<file path="config.mk">
export PLATFORM = asap7
export DESIGN_NAME = alu_arbiter
export DESIGN_NICKNAME = d
export VERILOG_FILES = /design/src/rtl/alu_arbiter.sv
export SDC_FILE = /design/constraint.sdc
export NUM_CORES = 1
export LEC_CHECK = 0
export ABC_AREA = 1
export BUFFER_PORTS_ARGS = -buffer_cell BUFx3_ASAP7_75t_R
export CORE_UTILIZATION = 50
export CORNER = TC
export DETAILED_ROUTE_END_ITERATION = 10
export HOLD_SLACK_MARGIN = 8.0
export PLACE_DENSITY = 0.92
export SYNTH_ARGS = -nofsm -noshare
export SYNTH_HDL_FRONTEND = slang
export SYNTH_SLANG_ARGS = --single-unit
</file>
<file path="constraint.sdc">
# times in ps, capacitances in fF
create_clock -name clk -period 255 [get_ports clk]
set_input_delay 38.25 -clock clk [delete_from_list [all_inputs] [get_ports clk]]
set_output_delay 38.25 -clock clk [all_outputs]
set_load 5 [all_outputs]
</file>
<file path="src/rtl/alu_arbiter.sv">
// Two-requester front end for a shared combinational ALU: arbitrate, execute, hold result.
// Build option ALU_ARB_FIXED_PRIO_EN: req0 always wins a tie (default: round-robin).
module alu_arbiter #(
   parameter int unsigned WIDTH = 64,
   parameter int unsigned OP_W  = 2
) (
   input  logic             clk,
   input  logic             reset,
   input  logic             req0_valid,
   output logic             req0_ready,
   input  logic [WIDTH-1:0] req0_data1,
   input  logic [WIDTH-1:0] req0_data2,
   input  logic [OP_W-1:0]  req0_op,
   input  logic             req1_valid,
   output logic             req1_ready,
   input  logic [WIDTH-1:0] req1_data1,
   input  logic [WIDTH-1:0] req1_data2,
   input  logic [OP_W-1:0]  req1_op,
   output logic             rsp0_valid,
   input  logic             rsp0_ready,
   output logic             rsp1_valid,
   input  logic             rsp1_ready,
   output logic [WIDTH-1:0] rsp_result,
   output logic             rsp_is_zero,
   output logic [WIDTH-1:0] alu_data1,
   output logic [WIDTH-1:0] alu_data2,
   output logic [OP_W-1:0]  alu_op,
   input  logic [WIDTH-1:0] alu_result,
   input  logic             alu_is_zero
);

   typedef enum logic [1:0] {
      IDLE = 2'd0,
      EXEC = 2'd1,
      RESP = 2'd2
   } state_e;

   state_e           state_q, state_d;
   logic             last_grant_q, last_grant_d;
   logic             gnt_q, gnt_d;
   logic [WIDTH-1:0] data1_q, data1_d;
   logic [WIDTH-1:0] data2_q, data2_d;
   logic [OP_W-1:0]  op_q, op_d;
   logic [WIDTH-1:0] result_q, result_d;
   logic             zero_q, zero_d;
   logic             grant;
   logic             accept;

   always_comb begin
      grant = 1'b0;
      if (req0_valid && req1_valid) begin
`ifdef ALU_ARB_FIXED_PRIO_EN
         grant = 1'b0;
`else
         grant = ~last_grant_q;
`endif
      end else if (req1_valid) begin
         grant = 1'b1;
      end
   end

   always_comb begin
      state_d      = state_q;
      last_grant_d = last_grant_q;
      gnt_d        = gnt_q;
      data1_d      = data1_q;
      data2_d      = data2_q;
      op_d         = op_q;
      result_d     = result_q;
      zero_d       = zero_q;
      req0_ready   = 1'b0;
      req1_ready   = 1'b0;
      rsp0_valid   = 1'b0;
      rsp1_valid   = 1'b0;
      accept       = 1'b0;
      case (state_q)
         IDLE: begin
            req0_ready = req0_valid && !grant;
            req1_ready = req1_valid && grant;
            accept     = req0_valid || req1_valid;
            if (accept) begin
               gnt_d   = grant;
               data1_d = grant ? req1_data1 : req0_data1;
               data2_d = grant ? req1_data2 : req0_data2;
               op_d    = grant ? req1_op    : req0_op;
               state_d = EXEC;
            end
         end
         EXEC: begin
            result_d = alu_result;
            zero_d   = alu_is_zero;
            state_d  = RESP;
         end
         RESP: begin
            rsp0_valid = !gnt_q;
            rsp1_valid = gnt_q;
            if (gnt_q ? rsp1_ready : rsp0_ready) begin
               last_grant_d = gnt_q;
               state_d      = IDLE;
            end
         end
         default: state_d = IDLE;
      endcase
   end

   always_ff @(posedge clk) begin
      if (reset) begin
         state_q      <= IDLE;
         last_grant_q <= 1'b1;
         gnt_q        <= 1'b0;
         data1_q      <= '0;
         data2_q      <= '0;
         op_q         <= '0;
         result_q     <= '0;
         zero_q       <= 1'b0;
      end else begin
         state_q      <= state_d;
         last_grant_q <= last_grant_d;
         gnt_q        <= gnt_d;
         data1_q      <= data1_d;
         data2_q      <= data2_d;
         op_q         <= op_d;
         result_q     <= result_d;
         zero_q       <= zero_d;
      end
   end

   // Operand registers only change on accept, so the ALU inputs hold outside EXEC.
   assign alu_data1   = data1_q;
   assign alu_data2   = data2_q;
   assign alu_op      = op_q;
   assign rsp_result  = result_q;
   assign rsp_is_zero = zero_q;

endmodule

</file>
==> results of run 1 <==
-- metrics by stage --
stage / total power [mW] / setup WS (ps)
CTS: 3.19 / -43.1
floorplan: 1.94 / 5.41
finish: 3.50 / -41.6
global route: 3.54 / -49.9
detailed placement: 2.28 / 15.8
global placement: 2.26 / 23.5
-- state kept, by name, indices dropped and copies added (netlist names) --
signal        count
alu_data2        64
rsp_is_zero       1
gnt_q             1
last_grant_q      1
state_q           2
alu_op            2
rsp_result       64
alu_data1        64
-- worst max-delay path by stage --
stage               start             to  slack (ps)
5_1_grt        state_q[1]     req1_ready         -50
4_1_cts        state_q[1]     req1_ready         -43
2_1_floorplan  state_q[0]     req1_ready           5
3_3_place_gp   state_q[1]  alu_data2[22]          23
3_5_place_dp   state_q[1]  alu_data2[46]          16
6_report       state_q[1]     req1_ready         -42
-- cell usage in the layout (no fill, tap or decap), types with 2 or more instances in the layout --
cell / count
CKINVDCx6p67: 3
OAI21x1: 328
AOI21x1: 198
INVx1: 461
BUFx4f: 8
BUFx12f: 13
DFFHQNx1: 199
BUFx24: 2
BUFx4: 4
NAND2x1: 132
CKINVDCx10: 2
BUFx3: 548
CKINVDCx9p33: 2
NOR2x1: 4
BUFx6f: 22
INVx8: 3
BUFx10: 23
BUFx2: 856
NAND2x2: 3
-- report_power, final --
group          switching (mW)  internal (mW)  total [mW]
combinational           0.867          0.657        1.52
sequential             0.0623           1.08        1.14
clock                   0.457          0.379       0.836
-- worst max-delay path, stage by stage (launching register included) --
cell and delay, ps:
DFFHQNx1 68, NAND2x2 25, NOR2x2 14, BUFx6f 20, NAND2x2 11, INVx2 10, BUFx6f 20
-- per-layer routing --
metal | vias up | global-route usage | share of wire
M1 | 7027 | - | -
M2 | 10300 | 0.306 | 0.25
M3 | 2409 | 0.365 | 0.50
M4 | 621 | 0.0828 | 0.15
M5 | 16 | 0.0720 | 0.096
M6 | 4 | 0 | 0.00088
M7 | - | 0 | 0.0014
-- area by class of cell --
| type | count | area, um2 |
|---|---|---|
| clock buffer | 19 | 4.01 |
| clock inverter | 13 | 3.72 |
| fill | 745 | 35.1 |
| inverter | 463 | 20.4 |
| multi-input combinational | 670 | 74.2 |
| sequential | 199 | 58.0 |
| tap | 132 | 3.85 |
| timing repair buffer | 1458 | 120 |
-- timing repair --
item                                   in CTS  in global routing
hold buffers                              416                440
setup endpoints to repair                   4                102
setup buffers                               7                 13
endpoints found under the hold margin     199                132
cloned                                      0                 10
pin swaps                                   3                  2
gates resized for setup                     4                 50
-- kinds of logic (layout without fill, tap and decap cells) --
| family | count (synthesis) | in the layout | synth area share |
|---|---|---|---|
| buf+inv | 558 | 1953 | 0.184 |
| compound gates | 527 | 527 | 0.380 |
| flops | 199 | 199 | 0.359 |
| simple gates | 143 | 143 | 0.0778 |
==> load_flow_metrics.sql, run 1 <==
INSERT INTO impl_metrics (metric_group, metric, value, unit) VALUES
('run_status', 'outcome', 'finished with violations', ''),
('run_status', 'violations', 'negative setup slack', ''),
('finish', 'antenna_cells', '0', ''),
('route', 'post_drt_via_cell_ratio', '6.90', ''),
('synth', 'synth.net_count', '1758', ''),
('place', 'gpl.final_weighted_congestion', '0.594', ''),
('worst_setup_path', 'startpoint_class_of_the_critical_path', 'flop', ''),
('timing', 'hold_slack', '13.6', 'ps'),
('timing', 'timing.max_slew.rel_slack', '0.708', ''),
('finish', 'post-route-cell-area', '284', 'um2'),
('route', 'initialDrtViolationCount', '368', ''),
('worst_setup_path', 'critical_path_arrival', '258', 'ps'),
('finish', 'nNetsFinal', '3140', ''),
('synth', 'netlist_top_cells_count', 'INVx1 (462), OAI21x1 (328), DFFHQNx1 (199), AOI21x1 (198), NAND2x1 (134)', ''),
('timing', 'fraction_of_the_cycle_the_final_worst_path_needs', '1.16', ''),
('timing', 'max_slew.worst_pin.slew', '93.3', 'ps'),
('synth', 'post_synth_top_area_cell', 'DFFHQNx1', ''),
('pwr', 'power_density', '12300', 'mW/mm2'),
('clocking', 'clk-insertion-delay-late', '88', 'ps'),
('floorplan', 'die-area', '400', 'um2'),
('synth', 'netlist.area_leader.share', '0.359', ''),
('synth', 'ys_warn_count', '1', ''),
('pwr', 'cellLeakagePower', '252', 'nW'),
('synth', 'netlist_area', '162', 'um2'),
('run', 'max_cap_viol_count', '0', ''),
('place', 'placed_cell_area', '209', 'um2'),
('synth', 'synth_async_sr_flop_share', '0', ''),
('finish', 'layout-area-overhead-vs-synth', '75.7', '%'),
('global_route', 'grt_max_degree', '45', ''),
('timing', 'grt_setup_unrepaired', 'yes', ''),
('hold_path', 'min_from', 'reset', ''),
('timing', 'clock.fmax', '3370', 'MHz'),
('pwr', 'irDropWorstVdd', '6.28', 'mV'),
('timing', 'setup_violations', '100', ''),
('clocking', 'tritoncts_clock_tree', 'done', ''),
('finish', 'fin_cells', '2954', ''),
('timing', 'hold_viol', '0', ''),
('worst_setup_path', 'reg2reg_from', 'state_q[1]', ''),
('timing', 'timing.clock.skew', '6.25', 'ps'),
('place', 'dpl.hpwl', '3.42', 'mm'),
('timing', 'tns_setup', '-1424', 'ps'),
('route', 'firstDrtPassIters', '4', ''),
('route', 'remaining_drc_errors', '0', ''),
('route', 'm2Wirelength', '1.95', 'mm'),
('clocking', 'cts_sinks', '199', ''),
('finish', 'finish.utilization', '0.890', ''),
('worst_setup_path', 'reg2reg_setup_slack', '-32', 'ps'),
('route', 'route.m3.wl', '4.01', 'mm'),
('synth', 'ys_seq_elements', '199', ''),
('route', 'final_antenna_net_count', '0', ''),
('route', 'number_of_vias_after_detailed_routing', '20400', ''),
('global_route', 'grt_remaining_overflow', '0', ''),
('route', 'm4WireLength', '1.21', 'mm'),
('hold_path', 'min_delay_path_depth', '5', ''),
('synth', 'syn-instance-count', '1427', ''),
('clocking', 'cts-root-to-sink-buffers', '2', ''),
('worst_setup_path', 'classification_of_the_worst_setup_path', 'reg -> out', ''),
('worst_setup_path', 'worstRegToRegCells', '8', ''),
('clocking', 'worst_setup_hold_path_clk_slew', '24', 'ps'),
('synth', 'syn_avg_cell_area', '0.113', 'um2'),
('floorplan', 'std_cell_rows', '66', ''),
('place', 'numPlacedInstances', '2038', ''),
('global_route', 'via_count_of_the_first_global_routing_pass', '16400', ''),
('timing', 'setup_ws_final', '-41.6', 'ps'),
('hold_path', 'worst_hold_path.endpoint', 'alu_data1[34]', ''),
('worst_setup_path', 'cp.required', '217', 'ps'),
('floorplan', 'die_width', '20.0', 'um'),
('floorplan', 'die_height', '20.0', 'um'),
('worst_setup_path', 'critPathMaxFanout', '3', ''),
('floorplan', 'floorplan.initialDensity', '0.507', ''),
('synth', 'ys_seq_area_frac', '0.359', '');
Note: power is estimated with default switching activity, not from simulation.
==> run 2: changes to the inputs <==
--- a/config.mk
+++ b/config.mk
@@ -7,11 +7,12 @@
 export LEC_CHECK = 0
 export ABC_AREA = 1
 export BUFFER_PORTS_ARGS = -buffer_cell BUFx3_ASAP7_75t_R
-export CORE_UTILIZATION = 50
+export CORE_UTILIZATION = 45
 export CORNER = TC
 export DETAILED_ROUTE_END_ITERATION = 10
 export HOLD_SLACK_MARGIN = 8.0
-export PLACE_DENSITY = 0.92
+export PLACE_DENSITY = 0.86
+export REMOVE_ABC_BUFFERS = 1
 export SYNTH_ARGS = -nofsm -noshare
 export SYNTH_HDL_FRONTEND = slang
 export SYNTH_SLANG_ARGS = --single-unit
==> run 2 against run 1 <==
The run still ends with negative setup slack unresolved. Count of clock-buffer cells in the layout up 5. Fmax fell by 2.0%. Non-clock buffer count rose by 9. Power up 2.6%. Clock skew up 1.0 ps. Highest routed layer unchanged.
==> load_flow_metrics.sql, run 2 (synthesized netlist as in run 1, its figures left out) <==
INSERT INTO impl_metrics (metric_group, metric, value, unit) VALUES
('run_status', 'outcome', 'finished with violations', ''),
('run_status', 'violations', 'negative setup slack', ''),
('finish', 'nNetsFinal', '3149', ''),
('timing', 'setup_violations', '121', ''),
('hold_path', 'timing.hold.worst.class', 'in -> reg', ''),
('route', 'firstDrtPassIters', '4', ''),
('finish', 'drive_above_1_share', '0.533', ''),
('clocking', 'cts-buffers-inserted', '17', ''),
('worst_setup_path', 'classification_of_the_worst_setup_path', 'reg -> out', ''),
('finish', 'most_frequent_standard_cell_in_the_layout_excluding_fill_and_tap_cells', 'BUFx2', ''),
('clocking', 'cts-root-to-sink-buffers', '2', ''),
('pwr', 'p_switching', '1.32', 'mW'),
('floorplan', 'coreArea', '352', 'um2'),
('timing', 'final_max_slew_viol_count', '0', ''),
('worst_setup_path', 'worstPathBufferInverterCount', '3', ''),
('pwr', 'irDropWorstVdd', '5.70', 'mV'),
('place', 'dpl.hpwl', '3.42', 'mm'),
('pwr', 'cellLeakagePower', '258', 'nW'),
('worst_setup_path', 'critical_path_arrival', '264', 'ps'),
('timing', 'hold_viol', '0', ''),
('route', 'final_antenna_net_count', '0', ''),
('place', 'gpl.final_weighted_congestion', '0.576', ''),
('floorplan', 'die_width', '21.0', 'um'),
('clocking', 'cts_sinks', '199', ''),
('floorplan', 'die_height', '21.0', 'um'),
('clocking', 'worst_setup_hold_path_clk_slew', '20', 'ps'),
('floorplan', 'std_cell_rows', '69', ''),
('finish', 'multi_input_comb_area', '74.2', 'um2'),
('place', 'buffers_added_on_ports', '529', ''),
('global_route', 'track_usage', '0.148', ''),
('finish', 'mostFrequentLayoutCells', 'BUFx2 (856), BUFx3 (544), INVx1 (461), OAI21x1 (328), DFFHQNx1 (199)', ''),
('pwr', 'power.combinational.fraction', '0.432', ''),
('pwr', 'fin_total_pwr', '3.59', 'mW'),
('global_route', 'wire_length_of_the_first_global_routing_pass', '8.25', 'mm'),
('timing', 'tns_setup', '-1081', 'ps'),
('global_route', 'grt_max_degree', '42', ''),
('timing', 'clock.fmax', '3310', 'MHz'),
('worst_setup_path', 'cp.required', '217', 'ps'),
('timing', 'fraction_of_the_cycle_the_final_worst_path_needs', '1.19', ''),
('finish', 'reg_area', '58.0', 'um2'),
('clocking', 'clk-insertion-delay-late', '90', 'ps'),
('finish', 'finish.utilization', '0.814', ''),
('global_route', 'via_count_of_the_first_global_routing_pass', '16000', ''),
('clocking', 'cts-root-buf', 'BUFx4', ''),
('floorplan', 'ioPinCount', '530', ''),
('timing', 'setup_ws_final', '-47.5', 'ps'),
('clocking', 'number_of_h_tree_branching_levels', '4', ''),
('pwr', 'power.switching_fraction', '0.369', ''),
('timing', 'period_minus_slack', '303', 'ps'),
('pwr', 'power_frac_seq', '0.317', ''),
('worst_setup_path', 'crit_chain', 'NAND2x2 -> NOR2x2 -> BUFx6f -> NAND2x2 -> INVx2 -> BUFx6f', ''),
('timing', 'timing.clock.skew', '7.27', 'ps'),
('worst_setup_path', 'cpLargestDelayFamily', 'flip-flops', ''),
('pwr', 'power.share.clock', '0.251', ''),
('finish', 'antenna_cells', '0', ''),
('run', 'max_cap_viol_count', '0', ''),
('route', 'number_of_vias_after_detailed_routing', '19800', ''),
('route', 'drt-wirelength-per-cell', '2.57', 'um'),
('worst_setup_path', 'critPathMaxFanout', '3', ''),
('finish', 'fill_cells', '873', ''),
('route', 'initialDrtViolationCount', '289', ''),
('timing', 'timing.max_slew.rel_slack', '0.759', ''),
('floorplan', 'die-area', '439', 'um2'),
('worst_setup_path', 'cp-end-kind', 'output pin', ''),
('floorplan', 'floorplan.initialDensity', '0.460', ''),
('worst_setup_path', 'critical_path.slowest_cell', 'DFFHQNx1', ''),
('pwr', 'power_density', '12500', 'mW/mm2'),
('route', 'remaining_drc_errors', '0', ''),
('clocking', 'tritoncts_clock_tree', 'done', ''),
('route', 'routed_wirelength', '7.62', 'mm'),
('worst_setup_path', 'startpoint_class_of_the_critical_path', 'flop', ''),
('finish', 'layout-area-overhead-vs-synth', '77.1', '%'),
('pwr', 'internal_power', '2.27', 'mW'),
('route', 'post_drt_via_cell_ratio', '6.68', ''),
('timing', 'max_slew.worst_pin.slew', '77.0', 'ps'),
('timing', 'grt_setup_unrepaired', 'yes', ''),
('worst_setup_path', 'crit_path_max_incr_delay', '67', 'ps'),
('global_route', 'grt_remaining_overflow', '0', '');
-- run 2: changes by cell type in the layout (fill, tap and decap cells not counted), moves of 3 or more --
cell,delta
BUFx24,+4
BUFx12f,+8
BUFx4f,+4
BUFx16f,+3
BUFx10,-3
CKINVDCx6p67,-3
BUFx3,-4
-- run 2: layout make-up --
class                           instances  share of cell area
Timing Repair Buffer                 1467               0.429
Multi-Input combinational cell        670               0.259
Sequential cell                       199               0.202
Inverter                              463              0.0711
Clock buffer                           24              0.0200
Tap cell                              138              0.0140
Clock inverter                          8             0.00407
-- run 2: final timing paths --
check,slack (ps),start,depth (start not counted),end
hold / removal,15,rsp0_ready,7,last_grant_q
setup / recovery,-48,state_q[1],6,req1_ready
setup reg to reg,-18,state_q[1],9,alu_data2[29]
hold reg to reg,54,rsp_result[8],1,rsp_result[8]
-- run 2: power groups by stage --
stage	logic [mW]	clock network, mW	registers [mW]
floorplan	0.975	0	1.09
global placement	1.11	0	1.16
detailed placement	1.12	0	1.16
CTS	1.26	0.892	1.13
global route	1.59	0.919	1.14
finish	1.55	0.901	1.14
-- run 2: repair_timing --
action | CTS | global route
endpoints found under the setup margin | 4 | 151
setup buffers | 5 | 8
endpoints found under the hold margin | 198 | 132
pin swaps | 4 | 1
hold buffers | 418 | 437
cloned | 0 | 20
gates resized for setup | 7 | 83
-- run 2: through the flow --
step	instances	setup slack (ps)	area, um2	hold slack [ps]
final	2969	-47.5	287	15.1
after CTS	2505	-45.5	248	-32.8
after global routing	2969	-58.4	287	9.29
after floorplan	1332	-1169	152	33.0
after global placement	2050	20.5	210	52.4
after detailed placement	2050	16.5	210	53.0
-- run 2: per-layer routing --
metal,share of wire,track usage,routed length (um)
M2,0.26,0.282,1980
M3,0.50,0.307,3790
M4,0.18,0.0853,1380
M5,0.062,0.0515,472
M6,0,0,0
M7,0.00039,0,3
-- run 2: worst min-delay path, stage by stage --
cell	delay (ps)
BUFx3	14
INVx1	7
NAND2x1	10
OAI21x1	8
BUFx2	19
NOR2x1	10
OAI21x1	12
==> run 3: changes to the inputs <==
--- a/config.mk
+++ b/config.mk
@@ -13,6 +13,7 @@
 export HOLD_SLACK_MARGIN = 8.0
 export PLACE_DENSITY = 0.86
 export REMOVE_ABC_BUFFERS = 1
+export SETUP_SLACK_MARGIN = 5.0
 export SYNTH_ARGS = -nofsm -noshare
 export SYNTH_HDL_FRONTEND = slang
 export SYNTH_SLANG_ARGS = --single-unit
==> run 3 against run 2 <==
The run still ends with negative setup slack unresolved. Global-route usage increased by 0.098 points. Sequential share of layout area about the same. Fmax increased by 0.53%. Worst setup slack improved by 1.6 ps. Sequential power about the same. Count of clock-buffer cells in the layout unchanged. Via count increased by 0.69%. Sequential cell count unchanged. Clock skew decreased by 0.76 ps. Clock power increased by 0.9%. Register-to-register slack got worse by 8 ps. Non-clock buffer count increased by 4.
==> load_flow_metrics.sql, run 3 (synthesized netlist as in run 1, its figures left out) <==
INSERT INTO impl_metrics (metric_group, metric, value, unit) VALUES
('finish', 'post-route-cell-area', '287', 'um2'),
('worst_setup_path', 'cp-end-kind', 'output pin', ''),
('route', 'remaining_drc_errors', '0', ''),
('route', 'm4WireLength', '1.40', 'mm'),
('run_status', 'violations', 'negative setup slack', ''),
('finish', 'most_frequent_standard_cell_in_the_layout_excluding_fill_and_tap_cells', 'BUFx2', ''),
('run', 'max_cap_viol_count', '0', ''),
('clocking', 'cts-buffers-inserted', '17', ''),
('floorplan', 'die-area', '439', 'um2'),
('route', 'firstDrtPassIters', '3', ''),
('route', 'route.m3.wl', '3.79', 'mm'),
('hold_path', 'worst_hold_path.endpoint', 'alu_data2[47]', ''),
('clocking', 'clk-insertion-delay-late', '90', 'ps'),
('worst_setup_path', 'critPathMaxFanout', '3', ''),
('timing', 'setup_violations', '119', ''),
('hold_path', 'timing.hold.worst.class', 'in -> reg', ''),
('worst_setup_path', 'critical_path.slowest_cell', 'DFFHQNx1', ''),
('clocking', 'number_of_h_tree_branching_levels', '4', ''),
('finish', 'fin_cells', '2973', ''),
('floorplan', 'coreArea', '352', 'um2'),
('finish', 'nNetsFinal', '3153', ''),
('finish', 'drive_above_1_share', '0.533', ''),
('timing', 'grt_setup_unrepaired', 'yes', ''),
('run_status', 'outcome', 'finished with violations', ''),
('worst_setup_path', 'startpoint_class_of_the_critical_path', 'flop', ''),
('place', 'gpl.final_weighted_congestion', '0.576', ''),
('timing', 'final_max_slew_viol_count', '0', ''),
('finish', 'fill_cells', '903', ''),
('timing', 'fraction_of_the_cycle_the_final_worst_path_needs', '1.18', ''),
('timing', 'setup_ws_final', '-45.9', 'ps'),
('worst_setup_path', 'regToRegEndpoint', 'alu_data1[17]', ''),
('floorplan', 'die_width', '21.0', 'um'),
('place', 'buffers_added_on_ports', '529', ''),
('floorplan', 'die_height', '21.0', 'um'),
('worst_setup_path', 'crit_chain', 'NAND2x2 -> NOR2x2 -> BUFx6f -> NAND2x2 -> INVx2 -> BUFx6f', ''),
('worst_setup_path', 'crit_path_max_incr_delay', '67', 'ps'),
('timing', 'max_slew.worst_pin.slew', '77.8', 'ps'),
('clocking', 'cts-root-buf', 'BUFx4', ''),
('place', 'dpl_worst_slack', '16.5', 'ps'),
('pwr', 'irDropWorstVdd', '5.20', 'mV'),
('timing', 'period_minus_slack', '301', 'ps'),
('timing', 'timing.clock.skew', '6.51', 'ps'),
('worst_setup_path', 'worstRegToRegCells', '9', ''),
('clocking', 'worst_setup_hold_path_clk_slew', '20', 'ps'),
('global_route', 'grt_remaining_overflow', '0', ''),
('route', 'post_drt_via_cell_ratio', '6.72', ''),
('floorplan', 'ioPinCount', '530', ''),
('route', 'routed_wirelength', '7.62', 'mm'),
('worst_setup_path', 'critical_path_arrival', '263', 'ps'),
('finish', 'layout-area-overhead-vs-synth', '77.2', '%'),
('timing', 'clock.fmax', '3320', 'MHz'),
('finish', 'antenna_cells', '0', ''),
('route', 'top_signal_layer_used', 'M6', ''),
('route', 'number_of_vias_after_detailed_routing', '20000', ''),
('route', 'final_antenna_net_count', '0', ''),
('global_route', 'wire_length_of_the_first_global_routing_pass', '8.31', 'mm'),
('global_route', 'grt_max_degree', '42', ''),
('global_route', 'via_count_of_the_first_global_routing_pass', '15900', ''),
('worst_setup_path', 'classification_of_the_worst_setup_path', 'reg -> out', ''),
('timing', 'timing.max_slew.rel_slack', '0.757', ''),
('worst_setup_path', 'reg2reg_from', 'state_q[1]', ''),
('clocking', 'cts-root-to-sink-buffers', '2', ''),
('finish', 'mostFrequentLayoutCells', 'BUFx2 (858), BUFx3 (551), INVx1 (461), OAI21x1 (328), DFFHQNx1 (199)', ''),
('place', 'numPlacedInstances', '2050', ''),
('pwr', 'fin_total_pwr', '3.59', 'mW'),
('pwr', 'power_density', '12500', 'mW/mm2'),
('hold_path', 'min_delay_path_depth', '5', ''),
('route', 'm2Wirelength', '2.01', 'mm'),
('pwr', 'cellLeakagePower', '258', 'nW'),
('route', 'initialDrtViolationCount', '237', ''),
('hold_path', 'min_from', 'reset', ''),
('clocking', 'tritoncts_clock_tree', 'done', ''),
('place', 'dpl.hpwl', '3.42', 'mm'),
('global_route', 'track_usage', '0.149', ''),
('worst_setup_path', 'cp.required', '217', 'ps'),
('place', 'placed_cell_area', '210', 'um2'),
('route', 'drt-wirelength-per-cell', '2.56', 'um'),
('clocking', 'cts_sinks', '199', ''),
('floorplan', 'std_cell_rows', '69', ''),
('floorplan', 'floorplan.initialDensity', '0.460', ''),
('timing', 'hold_viol', '0', ''),
('worst_setup_path', 'reg2reg_setup_slack', '-26', 'ps');
run 3: changes by cell type in the layout (fill, tap and decap cells not counted):
cell / delta
BUFx16f: -1
BUFx4: +1
BUFx3: +7
BUFx5: -1
BUFx10: -1
BUFx4f: -5
BUFx12f: +2
BUFx2: +2
run 3: repair_timing:
action	in CTS	in global routing
pin swaps	4	1
setup endpoints to repair	4	136
setup buffers	5	10
gates cloned	0	20
hold endpoints to repair	198	143
resized for setup	7	81
hold buffers	418	439
run 3: how the worst max path moves through the flow:
stage,from,to,slack [ps],cells past startpoint
after CTS,state_q[1],req1_ready,-46,6
final,state_q[1],req1_ready,-46,6
after floorplan,state_q[0],state_q[0],-1169,3
after global placement,state_q[1],alu_data2[10],21,7
after global routing,state_q[1],req1_ready,-57,6
after detailed placement,state_q[1],alu_data2[11],16,7
run 3: layout make-up:
cell class              instances  area (um2)  area share
repair buffers               1471         123       0.430
multi-input cells             670        74.2       0.259
flip-flops and latches        199        58.0       0.202
inverters                     463        20.4      0.0710
clock buffers                  24        5.74      0.0200
well taps                     138        4.02      0.0140
clock inverters                 8        1.17     0.00407
run 3: metal layers:
| metal | track usage | vias to the layer above |
|---|---|---|
| M4 | 0.0794 | 394 |
| M1 | - | 7053 |
| M2 | 0.292 | 10100 |
| M3 | 0.311 | 2456 |
| M5 | 0.0464 | 4 |
| M7 | 0 | - |
| M6 | 0 | 0 |
run 3: power breakdown:
group | switching (mW) | total, mW | internal, mW
clock | 0.406 | 0.909 | 0.503
combinational | 0.864 | 1.55 | 0.683
sequential | 0.0600 | 1.14 | 1.08
total | 1.33 | 3.59 | 2.26
run 3: stage by stage:
step / TNS, ps / utilization / hold slack [ps]
floorplan: -179082 / - / 33.0
detailed placement: 0 / 0.595 / 53.0
CTS: -171 / 0.704 / -32.6
global placement: 0 / 0.595 / 52.4
global route: -2300 / 0.815 / 11.7
finish: -1434 / 0.815 / 16.7
run 3: critical path: cells and delay by family (launching register included):
kind,cells,cell delay (ps)
buffers and inverters,3,49
flip-flops,1,67
AND/OR/NAND/NOR,3,53
